`src/rtl/sm_encoder.sv`:
```
// sm_encoder: builds a 16-pixel significance map, Hamming weight and nonzero-value list per segment
module sm_encoder #(
  parameter int DATA_W = 16
) (
  input  logic              clk,
  input  logic              rst_n,
  input  logic              op_start,
  output logic              busy,
  input  logic [DATA_W-1:0] px_in,
  input  logic              px_VLD,
  output logic              px_RDY,
  output logic [15:0]       SM_out,
  output logic [4:0]        HAMW_out,
  output logic              sm_VLD,
  input  logic              sm_RDY,
  output logic [DATA_W-1:0] nz_value_out,
  output logic              nz_VLD,
  input  logic              nz_RDY
);
  localparam logic [1:0] IDLE    = 2'd0;
  localparam logic [1:0] COLLECT = 2'd1;
  localparam logic [1:0] EMIT_SM = 2'd2;
  localparam logic [1:0] EMIT_NZ = 2'd3;
  logic [1:0]        state;
  logic [15:0]       sm;
  logic [4:0]        hamw;
  logic [4:0]        cnt;
  logic [4:0]        count;
  logic [3:0]        wr_ptr;
  logic [3:0]        rd_ptr;
  logic [DATA_W-1:0] fifo [16];
  logic              px_fire;
  logic              px_nz;
  logic              nz_fire;
  assign px_nz        = |px_in;
  assign px_fire      = px_VLD & px_RDY;
  assign nz_fire      = nz_VLD & nz_RDY;
  assign busy         = state != IDLE;
  assign px_RDY       = state == COLLECT;
  assign sm_VLD       = state == EMIT_SM;
  assign nz_VLD       = (state == EMIT_NZ) && (count != 5'd0);
  assign SM_out       = sm;
  assign HAMW_out     = hamw;
  // Gated so stale storage never shows after reset or between segments
  assign nz_value_out = (count != 5'd0) ? fifo[rd_ptr] : '0;
  always_ff @(posedge clk or negedge rst_n) begin
    if (!rst_n) begin
      state  <= IDLE;
      sm     <= '0;
      hamw   <= '0;
      cnt    <= '0;
      count  <= '0;
      wr_ptr <= '0;
      rd_ptr <= '0;
    end else begin
      case (state)
        IDLE: begin
          sm     <= '0;
          hamw   <= '0;
          cnt    <= '0;
          count  <= '0;
          wr_ptr <= '0;
          rd_ptr <= '0;
          if (op_start) state <= COLLECT;
        end
        COLLECT: if (px_fire) begin
          sm  <= {sm[14:0], px_nz};
          cnt <= cnt + 5'd1;
          if (px_nz) begin
            hamw   <= hamw + 5'd1;
            count  <= count + 5'd1;
            wr_ptr <= wr_ptr + 4'd1;
          end
          if (cnt == 5'd15) state <= EMIT_SM;
        end
        EMIT_SM: if (sm_RDY) state <= (hamw != 5'd0) ? EMIT_NZ : IDLE;
        EMIT_NZ: if (nz_fire) begin
          count  <= count - 5'd1;
          rd_ptr <= rd_ptr + 4'd1;
          if (count == 5'd1) state <= IDLE;
        end
        default: state <= IDLE;
      endcase
    end
  end
  always_ff @(posedge clk)
    if (px_fire && px_nz) fifo[wr_ptr] <= px_in;
endmodule

```
`config.mk`:
```
export PLATFORM = ihp-sg13g2
export DESIGN_NAME = sm_encoder
export DESIGN_NICKNAME = d
export VERILOG_FILES = /design/src/rtl/sm_encoder.sv
export SDC_FILE = /design/constraint.sdc
export NUM_CORES = 1
export LEC_CHECK = 0
export BUFFER_PORTS_ARGS = -buffer_cell sg13g2_buf_2
export CAP_MARGIN = 20
export CORE_UTILIZATION = 46
export DETAILED_ROUTE_END_ITERATION = 8
export GPL_TIMING_DRIVEN = 1
export HOLD_SLACK_MARGIN = 0.15
export PLACE_DENSITY_LB_ADDON = 0.3
export SKIP_CTS_REPAIR_TIMING = 1
export SLEW_MARGIN = 10
export SYNTH_ARGS = -nofsm -noshare
export SYNTH_HDL_FRONTEND = slang
export SYNTH_SLANG_ARGS = --single-unit
export TNS_END_PERCENT = 10
```
`constraint.sdc`:
```
create_clock -name clk -period 3.55 [get_ports clk]
set_input_delay 0.1775 -clock clk [delete_from_list [all_inputs] [get_ports clk]]
set_output_delay 0.1775 -clock clk [all_outputs]
set_load 0.005 [all_outputs]
```
## Yosys cells after proc, flatten, opt, wreduce, memory -nomap -nowiden

Memories as Yosys holds them, arrays and structs flattened.
Index checks and enable logic that the tools add are counted.

| operators by class | value |
|---|---|
| bitwise logic cells | 2 |
| reduce and logical (&&, ||, !) cells | 15 |
| mux-type cells | 27 |
| equality and inequality tests | 12 |
| $add $sub $neg | 6 |

Operator list:

| kind | number |
|---|---|
| 16-bit two-way mux | 2 |
| 16-bit one-hot mux with 2 select lines | 1 |
| 5-bit two-way mux | 6 |
| 5-bit one-hot mux with 2 select lines | 2 |
| 4-bit one-hot mux with 2 select lines | 2 |
| 16-bit OR reduction | 1 |
| 5-bit by 1-bit adder with 5-bit output (second input constant) | 3 |
| 5-bit one-hot mux with 3 select lines | 1 |
| 2-bit two-way mux | 7 |
| 4-bit two-way mux | 3 |
| 2-bit by 1-bit inequality test with 1-bit output (second input constant) | 5 |
| 5-bit nonzero test | 2 |
| 4-bit by 1-bit adder with 4-bit output (second input constant) | 2 |
| 2-bit one-hot mux with 4 select lines | 1 |
| 6-bit AND reduction | 1 |
| 2-bit nonzero test | 3 |
| 5-bit by 1-bit == test with 1-bit output (second input constant) | 1 |
| 5-bit by 4-bit == test with 1-bit output (second input constant) | 1 |
| 5-bit by 1-bit subtractor with 5-bit output (second input constant) | 1 |
| 2-bit == test (second input constant) | 2 |
| 2-bit inequality test (second input constant) | 2 |
| 2-bit AND reduction | 2 |
| 4-bit AND reduction | 1 |
| 3-bit AND reduction | 1 |
| other kinds (6) | 9 |

| storage, ports and cells | value |
|---|---|
| RAM bits | 256 |
| logic and storage cells | 70 |
| output and inout port bits | 41 |
| bits in registers | 41 |
| memories kept | 1 |

Memory list:

| memory | depth | bits a word | rd ports | clocked after Yosys merged registers in | wr ports | line | RTL |
|---|---|---|---|---|---|---|---|
| fifo | 16 | 16 | 1 | 0 | 1 | 31 | `logic [DATA_W-1:0] fifo [16];` |

## Depth between registers and ports, before layout

Gate-level depths: netlist of the first run.

| logic depth | value |
|---|---|
| depth in word-level cells | 5 |
| mapped depth | 11 |

## Worst setup path before layout of the first run

Ideal clock, no wire load.

| timing | value |
|---|---|
| kind | register to register |
| from | reg state[1] |
| to | mem fifo[14][10] |
| arrival time | 1.238 ns |
| stages on the path, launching flop included | 12 |
| clock period less this slack | 1.356 ns |
| buffers on the path | 6 |
| library setup time | 0.118 ns |
| slack | 2.194 ns |
| cells stage by stage | dfrbpq_1 > buf_8 > nor2b_2 > buf_8 > and2_1 > buf_8 > and4_1 > buf_8 > nand3_1 > buf_8 > buf_16 > mux2_1 |

| on the way | value |
|---|---|
| longest elaborated chain between the ends | 5 |

Ends and longest elaborated chain:

| element | line | RTL |
|---|---|---|
| start: declaration | 24 | `logic [1:0] state;` |
| start signal: assignment | 76 | `EMIT_SM: if (sm_RDY) state <= (hamw != 5'd0) ? EMIT_NZ : IDLE;` |
| 2-bit by 1-bit == test with 1-bit output | 39 | `assign px_RDY = state == COLLECT;` |
| via px_RDY | 11 | `output logic px_RDY,` |
| 1-bit AND | 36 | `assign px_fire = px_VLD & px_RDY;` |
| 1-bit logical AND | 87 | `if (px_fire && px_nz) fifo[wr_ptr] <= px_in;` |
| 1-bit two-way mux | 87 |  |
| 1-bit two-way mux (implied by the code) | 87 |  |
| end: declaration | 31 |  |

The timed path passes the listed nets, and every way through them passes these cells.

## Worst setup path in the final report of the first run

| timing | value |
|---|---|
| from | reg rd_ptr[0] |
| to | out nz_value_out[4] |

| on the way | value |
|---|---|
| longest elaborated chain between the ends | 2 |

Ends and longest elaborated chain:

| element | line | RTL |
|---|---|---|
| start: declaration | 30 | `logic [3:0] rd_ptr;` |
| start signal: assignment | 79 | `rd_ptr <= rd_ptr + 4'd1;` |
| memory read 16 x 16 bit | -- |  |
| 16-bit two-way mux | 45 | `assign nz_value_out = (count != 5'd0) ? fifo[rd_ptr] : '0;` |
| end: declaration | 16 | `output logic [DATA_W-1:0] nz_value_out,` |

No other way between the ends.

==> results by group, run 1 <==
Min path
  – Hold path startpoint: op_start
  – Hold Path Depth: 4
  – Hold path endpoint: state[0]$_DFFE_PN0P_
  – Hold Crit Class: primary input to register

Layout
  – Fraction of layout instances using a drive strength above 1: 9.50%
  – FILL cells: 2791
  – Synth-to-layout area growth: 16.1%
  – Most frequent cells in the layout: dfrbpq_1 (297), mux2_1 (258), tiehi (256)
  – Antenna Cells: 0
  – Most common cell after layout, fill and taps aside: dfrbpq_1
  – Layout net count: 1368

GRT
  – First-pass GRT wire length: 66400 um
  – Initial antenna violation count: 0
  – Total gr overflow: 0
  – Vias in the first global route: 9023
  – Largest net degree at the start of global routing: 9
  – GRT Total Usage: 7.82%

Run status
  – Status: complete, no violations

Timing
  – Hold slack: 203 ps
  – Max-fanout violation count: 0
  – Clk_skew: 9.77 ps
  – Final setup violation count: 0
  – Slew HR: 74.4%
  – Final Critical Period: 2360 ps
  – Final period util: 66.6%
  – Max-slew violation count: 0
  – RSZ-0062 raised after global routing: false
  – Highest Clock Rate: 423 MHz
  – Worst Tran Pin Value: 641 ps
  – Fin. Hold Viols: 0
  – Setup TNS: 0 ps

Critical path
  – Critical R2R Capture: fifo[13][9]$_DFFE_PP_
  – Arrival @ worst endpoint: 2190 ps
  – Maximum fanout along the worst path: 8
  – Flop2flop setup slack: 1610 ps
  – R2R cell count: 6
  – Worst R2R Start: state[1]$_DFFE_PN0P_
  – Critical path launch point type: register
  – Setup Crit Path Kind: register to output port
  – Critical path capture point type: output port
  – Required time worst endpoint: 3370 ps

Routing
  – WL final: 44200 um
  – Drt pass-1 iters: 4
  – Vias/cell: 6.02
  – DR iter-0 viols: 350
  – Routed via count: 8121
  – Routed len/inst: 32.8 um
  – Metal2 wire length: 22500 um
  – Top Metal Used: Metal4
  – Post-route ant nets: 0
  – Remaining DRCs: 0
  – DR WL Metal3: 21300 um
  – Metal4 WL: 430 um

Power and ir drop
  – VDD IR max: 8.89 mV
  – Pleak: 1810 nW
  – Total power per unit cell area: 445 nW/um^2

Synthesis
  – Yosys warnings: 1
  – Mapped Area: 25800 um^2
  – Post-synth cell types: 33
  – Syn Area/Cell: 26.9 um^2
  – FF+latch count, synth: 297
  – Post-synthesis sequential area ratio: 56.4%
  – Syn Inst Count: 960

CTS
  – Clock transition at the registers of the reported paths: 20 ps
  – Worst-Skew Late Latency: 310 ps
  – # H-tree levels: 3
  – Root buf cell: buf_8
  – Maximum root-to-sink buffer count: 3
  – Clock Sinks: 297
  – Total CTS buffers: 47
  – CTS tree: done

Placed design
  – Gpl congestion: 0.462
  – Hpwl dp: 32700 um
  – Buffers on Ports: 62

Floorplanning
  – I/O pin count: 63
  – Initial Util: 46.6%
  – Row cnt: 62
  – Die ar.: 73900 um^2
  – Core box area: 55300 um^2
  – Num tapcells: 0
  – Die height: 272 um
  – Width of the die: 272 um

Run
  – Max cap viols: 0
-- per-layer routing --
layer / vias to the layer above / track usage, %
Metal3: 70 / 14.0
Metal4: 0 / 0
Metal2: 3710 / 17.5
Metal5: - / 0
Metal1: 4341 / -
-- flip-flops by register name, indices dropped and copies added (netlist names) --
| name | cells |
|---|---|
| fifo | 256 |
| SM_out | 16 |
| HAMW_out | 5 |
| cnt | 5 |
| count | 5 |
| rd_ptr | 4 |
| wr_ptr | 4 |
| state | 2 |
-- power breakdown --
part           internal (mW)  switching, mW
clock network           1.86          0.978
registers               6.65          0.576
logic                   2.04           1.23
-- cell families (layout without fill, tap and decap cells) --
kind of cell / Yosys count / in the layout / synth area share [%]
and+or+nand+nor: 114 / 114 / 4.36
other: 1 / 256 / 0.0281
buffers and inverters: 139 / 272 / 6.29
DFF: 297 / 297 / 56.4
AOI/OAI and AO/OA: 71 / 71 / 2.94
muxes: 338 / 338 / 30.0
-- through the flow --
step	instances	util, %	setup slack [ps]	total power, mW	cell area (um^2)
finish	1348	54.1	1190	13.3	29900
global route	1348	54.1	1030	13.9	29900
CTS	1329	53.5	1120	13.4	29600
detailed placement	1278	49.8	1440	10.6	27600
global placement	1278	49.8	1420	10.5	27600
floorplan	1215	-	2190	9.64	27600
-- synth_stat cells, drive strengths merged --
| cell | number | share of area, % |
|---|---|---|
| a21o | 19 | 0.94 |
| a21oi | 13 | 0.46 |
| a221oi | 1 | 0.056 |
| a22oi | 23 | 0.97 |
| and2 | 6 | 0.21 |
| and3 | 1 | 0.049 |
| and4 | 2 | 0.11 |
| buf | 110 | 5.7 |
| dfrbpq | 297 | 56 |
| inv | 29 | 0.61 |
| mux2 | 258 | 18 |
| mux4 | 80 | 12 |
| nand2 | 25 | 0.76 |
| nand2b | 2 | 0.070 |
| nand3 | 11 | 0.39 |
| nand4 | 8 | 0.34 |
| nor2 | 11 | 0.31 |
| nor2b | 22 | 0.79 |
| nor3 | 11 | 0.42 |
| nor4 | 9 | 0.63 |
| o21ai | 15 | 0.53 |
| or2 | 1 | 0.035 |
| or3 | 4 | 0.20 |
| or4 | 1 | 0.056 |
| tiehi | 1 | 0.028 |
-- final cells by class --
cell class / count / area [um^2] / area share, %
sequential: 297 / 14500 / 48.6
multi-input combinational: 523 / 9610 / 32.1
clock buffer: 50 / 2070 / 6.92
tie: 256 / 1860 / 6.20
timing repair buffer: 192 / 1690 / 5.63
inverter: 29 / 158 / 0.527
clock inverter: 1 / 5.44 / 0.0182
-- critical path, stage by stage, from the launching register on --
cell      delay [ps]
dfrbpq_1         330
buf_2            250
buf_2            220
buf_1            350
mux4_1           320
mux4_1           230
nor2b_1          100
buf_2             80
-- worst max-delay path by stage --
stage | start | to | slack, ps | cells after the start
floorplan | state[1]$_DFFE_PN0P_ | fifo[14][10]$_DFFE_PP_ | 2190 | 11
CTS | rd_ptr[0]$_DFFE_PN0P_ | nz_value_out[4] | 1120 | 7
detailed placement | px_in[10] | fifo[14][10]$_DFFE_PP_ | 1440 | 7
finish | rd_ptr[0]$_DFFE_PN0P_ | nz_value_out[4] | 1190 | 7
global route | rd_ptr[0]$_DFFE_PN0P_ | nz_value_out[4] | 1030 | 7
global placement | px_in[10] | fifo[14][12]$_DFFE_PP_ | 1420 | 7
Note: power is estimated with default switching activity, not from simulation.
==> inputs of run 2 (changes only) <==
==> constraint.sdc (replaced) <==
create_clock -name clk -period 2 [get_ports clk]
set_input_delay 0.1 -clock clk [delete_from_list [all_inputs] [get_ports clk]]
set_output_delay 0.1 -clock clk [all_outputs]
set_load 0.005 [all_outputs]
==> results by group, run 2 (synthesis gave the netlist of run 1 again) <==
Placed design
  – Hpwl dp: 33400 um
  – Gpl congestion: 0.463
  – Dpl cell area: 27900 um^2
  – Buffers on Ports: 62
  – Post-place setup slack: 255 ps

Layout
  – Synth-to-layout area growth: 17.4%
  – Multi-input gate area: 9610 um^2
  – Number of flip-flops under the largest register name: 256
  – Antenna Cells: 0
  – Layout net count: 1384
  – Fin area: 30300 um^2
  – Register area: 14500 um^2
  – Register with the most flip-flops: fifo
  – Most common cell after layout, fill and taps aside: dfrbpq_1
  – Most frequent cells in the layout: dfrbpq_1 (297), mux2_1 (258), tiehi (256)
  – Fraction of layout instances using a drive strength above 1: 12.2%
  – FILL cells: 2814

CTS
  – CTS tree: done
  – Total CTS buffers: 47
  – Clock Sinks: 297
  – Worst-Skew Late Latency: 310 ps
  – # H-tree levels: 3
  – Clock transition at the registers of the reported paths: 20 ps
  – Maximum root-to-sink buffer count: 3
  – Root buf cell: buf_8

Critical path
  – Maximum fanout along the worst path: 7
  – Origin of the worst setup path: rd_ptr[0]$_DFFE_PN0P_
  – Buf/Inv on CP: 3
  – Flop2flop setup slack: 260 ps
  – Critical path capture point type: output port
  – Worst R2R Start: state[0]$_DFFE_PN0P_
  – R2R cell count: 7
  – Worst path slowest cell: dfrbpq_1
  – Crit-path cells: buf_4, buf_2, mux4_1, mux4_1, nor2b_1, buf_2
  – Slowest stage delay, CP: 350 ps
  – Setup Crit Path Kind: register to output port
  – Required time worst endpoint: 1900 ps
  – Arrival @ worst endpoint: 1750 ps
  – Critical path destination: nz_value_out[11]
  – Critical R2R Capture: fifo[14][11]$_DFFE_PP_
  – Critical path launch point type: register
  – CP Depth: 6
  – Crit-path leading delay family: multiplexers

Timing
  – Slew HR: 81.1%
  – RSZ-0062 raised after global routing: false
  – Highest Clock Rate: 541 MHz
  – Worst Tran Pin Value: 473 ps
  – Max-fanout violation count: 0
  – Clk_skew: 13.3 ps
  – Final period util: 92.4%
  – Final setup violation count: 0
  – Final Critical Period: 1850 ps
  – Setup ws final: 151 ps
  – Setup TNS: 0 ps
  – Max-slew violation count: 0
  – Fin. Hold Viols: 0

Power and ir drop
  – Overall power: 23.8 mW
  – Pleak: 1780 nW
  – Total power per unit cell area: 787 nW/um^2
  – VDD IR max: 14.9 mV

Floorplanning
  – Die ar.: 73900 um^2
  – Num tapcells: 0
  – Initial Util: 46.6%
  – Die height: 272 um
  – I/O pin count: 63
  – Core box area: 55300 um^2
  – Row cnt: 62
  – Width of the die: 272 um

GRT
  – Total gr overflow: 0
  – Largest net degree at the start of global routing: 9
  – First-pass GRT wire length: 67900 um
  – GRT Total Usage: 8.00%
  – Vias in the first global route: 9184
  – Initial antenna violation count: 0

Routing
  – Post-route ant nets: 0
  – Routed via count: 8213
  – Vias/cell: 6.02
  – DR iter-0 viols: 283
  – Routed len/inst: 33.1 um
  – WL final: 45100 um
  – Remaining DRCs: 0
  – Drt pass-1 iters: 4

Run
  – Max cap viols: 0

Run status
  – Status: complete, no violations

Min path
  – Hold Crit Class: primary input to register
## run 2: routing by layer
metal	vias up	routed length, um	track usage [%]
Metal1	4380	-	-
Metal3	52	21600	14.1
Metal5	-	0	0
Metal4	0	188	0
Metal2	3781	23300	18.2
## run 2: layout make-up
type	count	area share, %
repair buffers	208	6.68
flip-flops and latches	297	48.1
inverters	29	0.521
tie cells	256	6.14
clock inverters	1	0.0180
multi-input cells	523	31.8
clock buffers	50	6.84
## run 2: how the worst min path moves through the flow
stage                                    endpoint  cells past startpoint  slack [ps]      start
after floorplan           HAMW_out[0]$_DFFE_PN0P_                      0         200      rst_n
after global placement     SM_out[10]$_DFFE_PN0P_                      1         290      rst_n
after detailed placement   SM_out[10]$_DFFE_PN0P_                      1         290      rst_n
after CTS                  SM_out[10]$_DFFE_PN0P_                      1         -50      rst_n
after global routing        fifo[1][13]$_DFFE_PP_                      3         200  px_in[13]
final                       fifo[1][13]$_DFFE_PP_                      3         220  px_in[13]
## run 2: through the flow
step / hold WS (ps) / utilization, % / cells
2_1_floorplan: 197 / - / 1215
3_3_place_gp: 288 / 50.4 / 1294
3_5_place_dp: 288 / 50.4 / 1294
4_1_cts: -46.4 / 54.1 / 1345
5_1_grt: 195 / 54.7 / 1364
6_report: 215 / 54.7 / 1364
## run 2: report_power, final
group	switching (mW)	internal [mW]	total [mW]
logic	2.20	3.71	5.91
registers	1.05	11.8	12.9
clock network	1.76	3.30	5.06
## run 2: worst reg2reg max path: stages (launching register included)
cell      delay [ps]
dfrbpq_1         250
nor2b_2          160
buf_1            160
and2_1           170
and4_1           250
nand3_1          280
buf_2            210
mux2_1           150
==> inputs of run 3 (changes only) <==
--- a/config.mk
+++ b/config.mk
@@ -7,6 +7,7 @@
 export LEC_CHECK = 0
 export BUFFER_PORTS_ARGS = -buffer_cell sg13g2_buf_2
 export CAP_MARGIN = 20
+export CORE_MARGIN = 24
 export CORE_UTILIZATION = 46
 export DETAILED_ROUTE_END_ITERATION = 8
 export GPL_TIMING_DRIVEN = 1
==> results by group, run 3 (synthesis gave the netlist of run 1 again) <==
GRT
  – Grt peak-use layer: Metal2
  – Largest net degree at the start of global routing: 9
  – Metal4 usage: 0.0316%
  – Vias in the first global route: 9101
  – First-pass GRT wire length: 68900 um
  – GRT Total Usage: 7.38%
  – Metal2 Use GR: 16.4%
  – GRT Metal3 Usage: 13.4%
  – Initial antenna violation count: 0
  – Total gr overflow: 0

Floorplanning
  – Width of the die: 285 um
  – Core box area: 54600 um^2
  – Die height: 285 um
  – Initial Util: 47.3%
  – Row cnt: 61
  – Num tapcells: 0
  – I/O pin count: 63
  – Die ar.: 81100 um^2

Timing
  – Final Critical Period: 1860 ps
  – Final period util: 93.0%
  – Setup TNS: 0 ps
  – Slew HR: 75.1%
  – Fin. Hold Viols: 0
  – Final setup violation count: 0
  – Hold slack: 229 ps
  – Highest Clock Rate: 538 MHz
  – Clk_skew: 11.1 ps
  – Worst Tran Pin Value: 624 ps
  – RSZ-0062 raised after global routing: false
  – Max-slew violation count: 0
  – Max-fanout violation count: 0

CTS
  – Root buf cell: buf_8
  – Clock transition at the registers of the reported paths: 30 ps
  – Worst-Skew Late Latency: 310 ps
  – Total CTS buffers: 47
  – CTS tree: done
  – Clock Sinks: 297
  – # H-tree levels: 3
  – Maximum root-to-sink buffer count: 3

Placed design
  – Buffers on Ports: 62
  – Dpl cell area: 27800 um^2
  – Hpwl dp: 33700 um
  – Gpl congestion: 0.509

Layout
  – Register area: 14600 um^2
  – Multi-input gate area: 9610 um^2
  – Fraction of layout instances using a drive strength above 1: 11.2%
  – Most frequent cells in the layout: dfrbpq_1 (296), mux2_1 (258), tiehi (256)
  – Number of flip-flops under the largest register name: 256
  – FILL cells: 2742
  – Antenna Cells: 0
  – Fin area: 30200 um^2
  – Register with the most flip-flops: fifo
  – Most common cell after layout, fill and taps aside: dfrbpq_1
  – Synth-to-layout area growth: 17.1%
  – Fin util: 55.3%
  – Layout net count: 1384

Routing
  – DR iter-0 viols: 281
  – WL final: 45700 um
  – Routed len/inst: 33.5 um
  – Drt pass-1 iters: 4
  – Remaining DRCs: 0
  – Post-route ant nets: 0
  – Routed via count: 8264
  – Vias/cell: 6.06

Critical path
  – Critical path capture point type: output port
  – Required time worst endpoint: 1900 ps
  – Critical path destination: nz_value_out[15]
  – Arrival @ worst endpoint: 1760 ps
  – Maximum fanout along the worst path: 8
  – Flop2flop setup slack: 230 ps
  – Origin of the worst setup path: rd_ptr[0]$_DFFE_PN0P_
  – Worst R2R Start: state[0]$_DFFE_PN0P_
  – Setup Crit Path Kind: register to output port
  – Critical path launch point type: register
  – R2R cell count: 6
  – Critical R2R Capture: fifo[14][9]$_DFFE_PP_

Min path
  – Hold Path Depth: 6
  – Hold Crit Class: primary input to register

Run
  – Max cap viols: 0

Power and ir drop
  – Pleak: 1740 nW
  – Total power per unit cell area: 786 nW/um^2
  – Overall power: 23.7 mW
  – VDD IR max: 20.8 mV

Run status
  – Status: complete, no violations
[run 3: cell count changes in the layout (fill, tap and decap cells not counted)]
cell      before  now
dfrbpq_2       0    1
dfrbpq_1     297  296
buf_8         16   14
buf_2         88   82
buf_1         85   99
buf_4          9    3
[run 3: how the worst min path moves through the flow]
stage                                      start                      end
final                                     nz_RDY    rd_ptr[3]$_DFFE_PN0P_
after global routing                      nz_RDY    rd_ptr[3]$_DFFE_PN0P_
after CTS                                  rst_n  HAMW_out[3]$_DFFE_PN0P_
after detailed placement  SM_out[15]$_DFFE_PN0P_   SM_out[15]$_DFFE_PN0P_
after global placement    SM_out[15]$_DFFE_PN0P_   SM_out[15]$_DFFE_PN0P_
after floorplan                            rst_n  HAMW_out[0]$_DFFE_PN0P_
[run 3: final cells by class]
type,count,share of cell area [%]
Inverter,29,0.523
Sequential cell,297,48.2
Tie cell,256,6.15
Timing Repair Buffer,208,6.41
Clock buffer,50,6.86
Clock inverter,1,0.0180
Multi-Input combinational cell,523,31.8
[run 3: through the flow]
stage          setup slack, ps  instances
2_1_floorplan              644       1215
4_1_cts                  -17.1       1345
5_1_grt                   5.16       1364
6_report                   140       1364
3_3_place_gp               287       1294
3_5_place_dp               249       1294
[run 3: critical path: stages (launching register included)]
cell and delay, ps:
dfrbpq_2 280, buf_1 210, buf_1 230, mux4_1 290, mux4_1 210, nor2b_1 110
buf_2 110
[run 3: per-layer routing]
metal | up-vias | wire (um)
Metal2 | 3823 | 22700
Metal5 | - | 0
Metal4 | 0 | 369
Metal1 | 4372 | -
Metal3 | 69 | 22600
[run 3: power by group]
group          internal, mW  switching (mW)  total, mW
logic                  3.66            2.18       5.84
clock network          3.30            1.74       5.04
registers              11.8            1.04       12.9
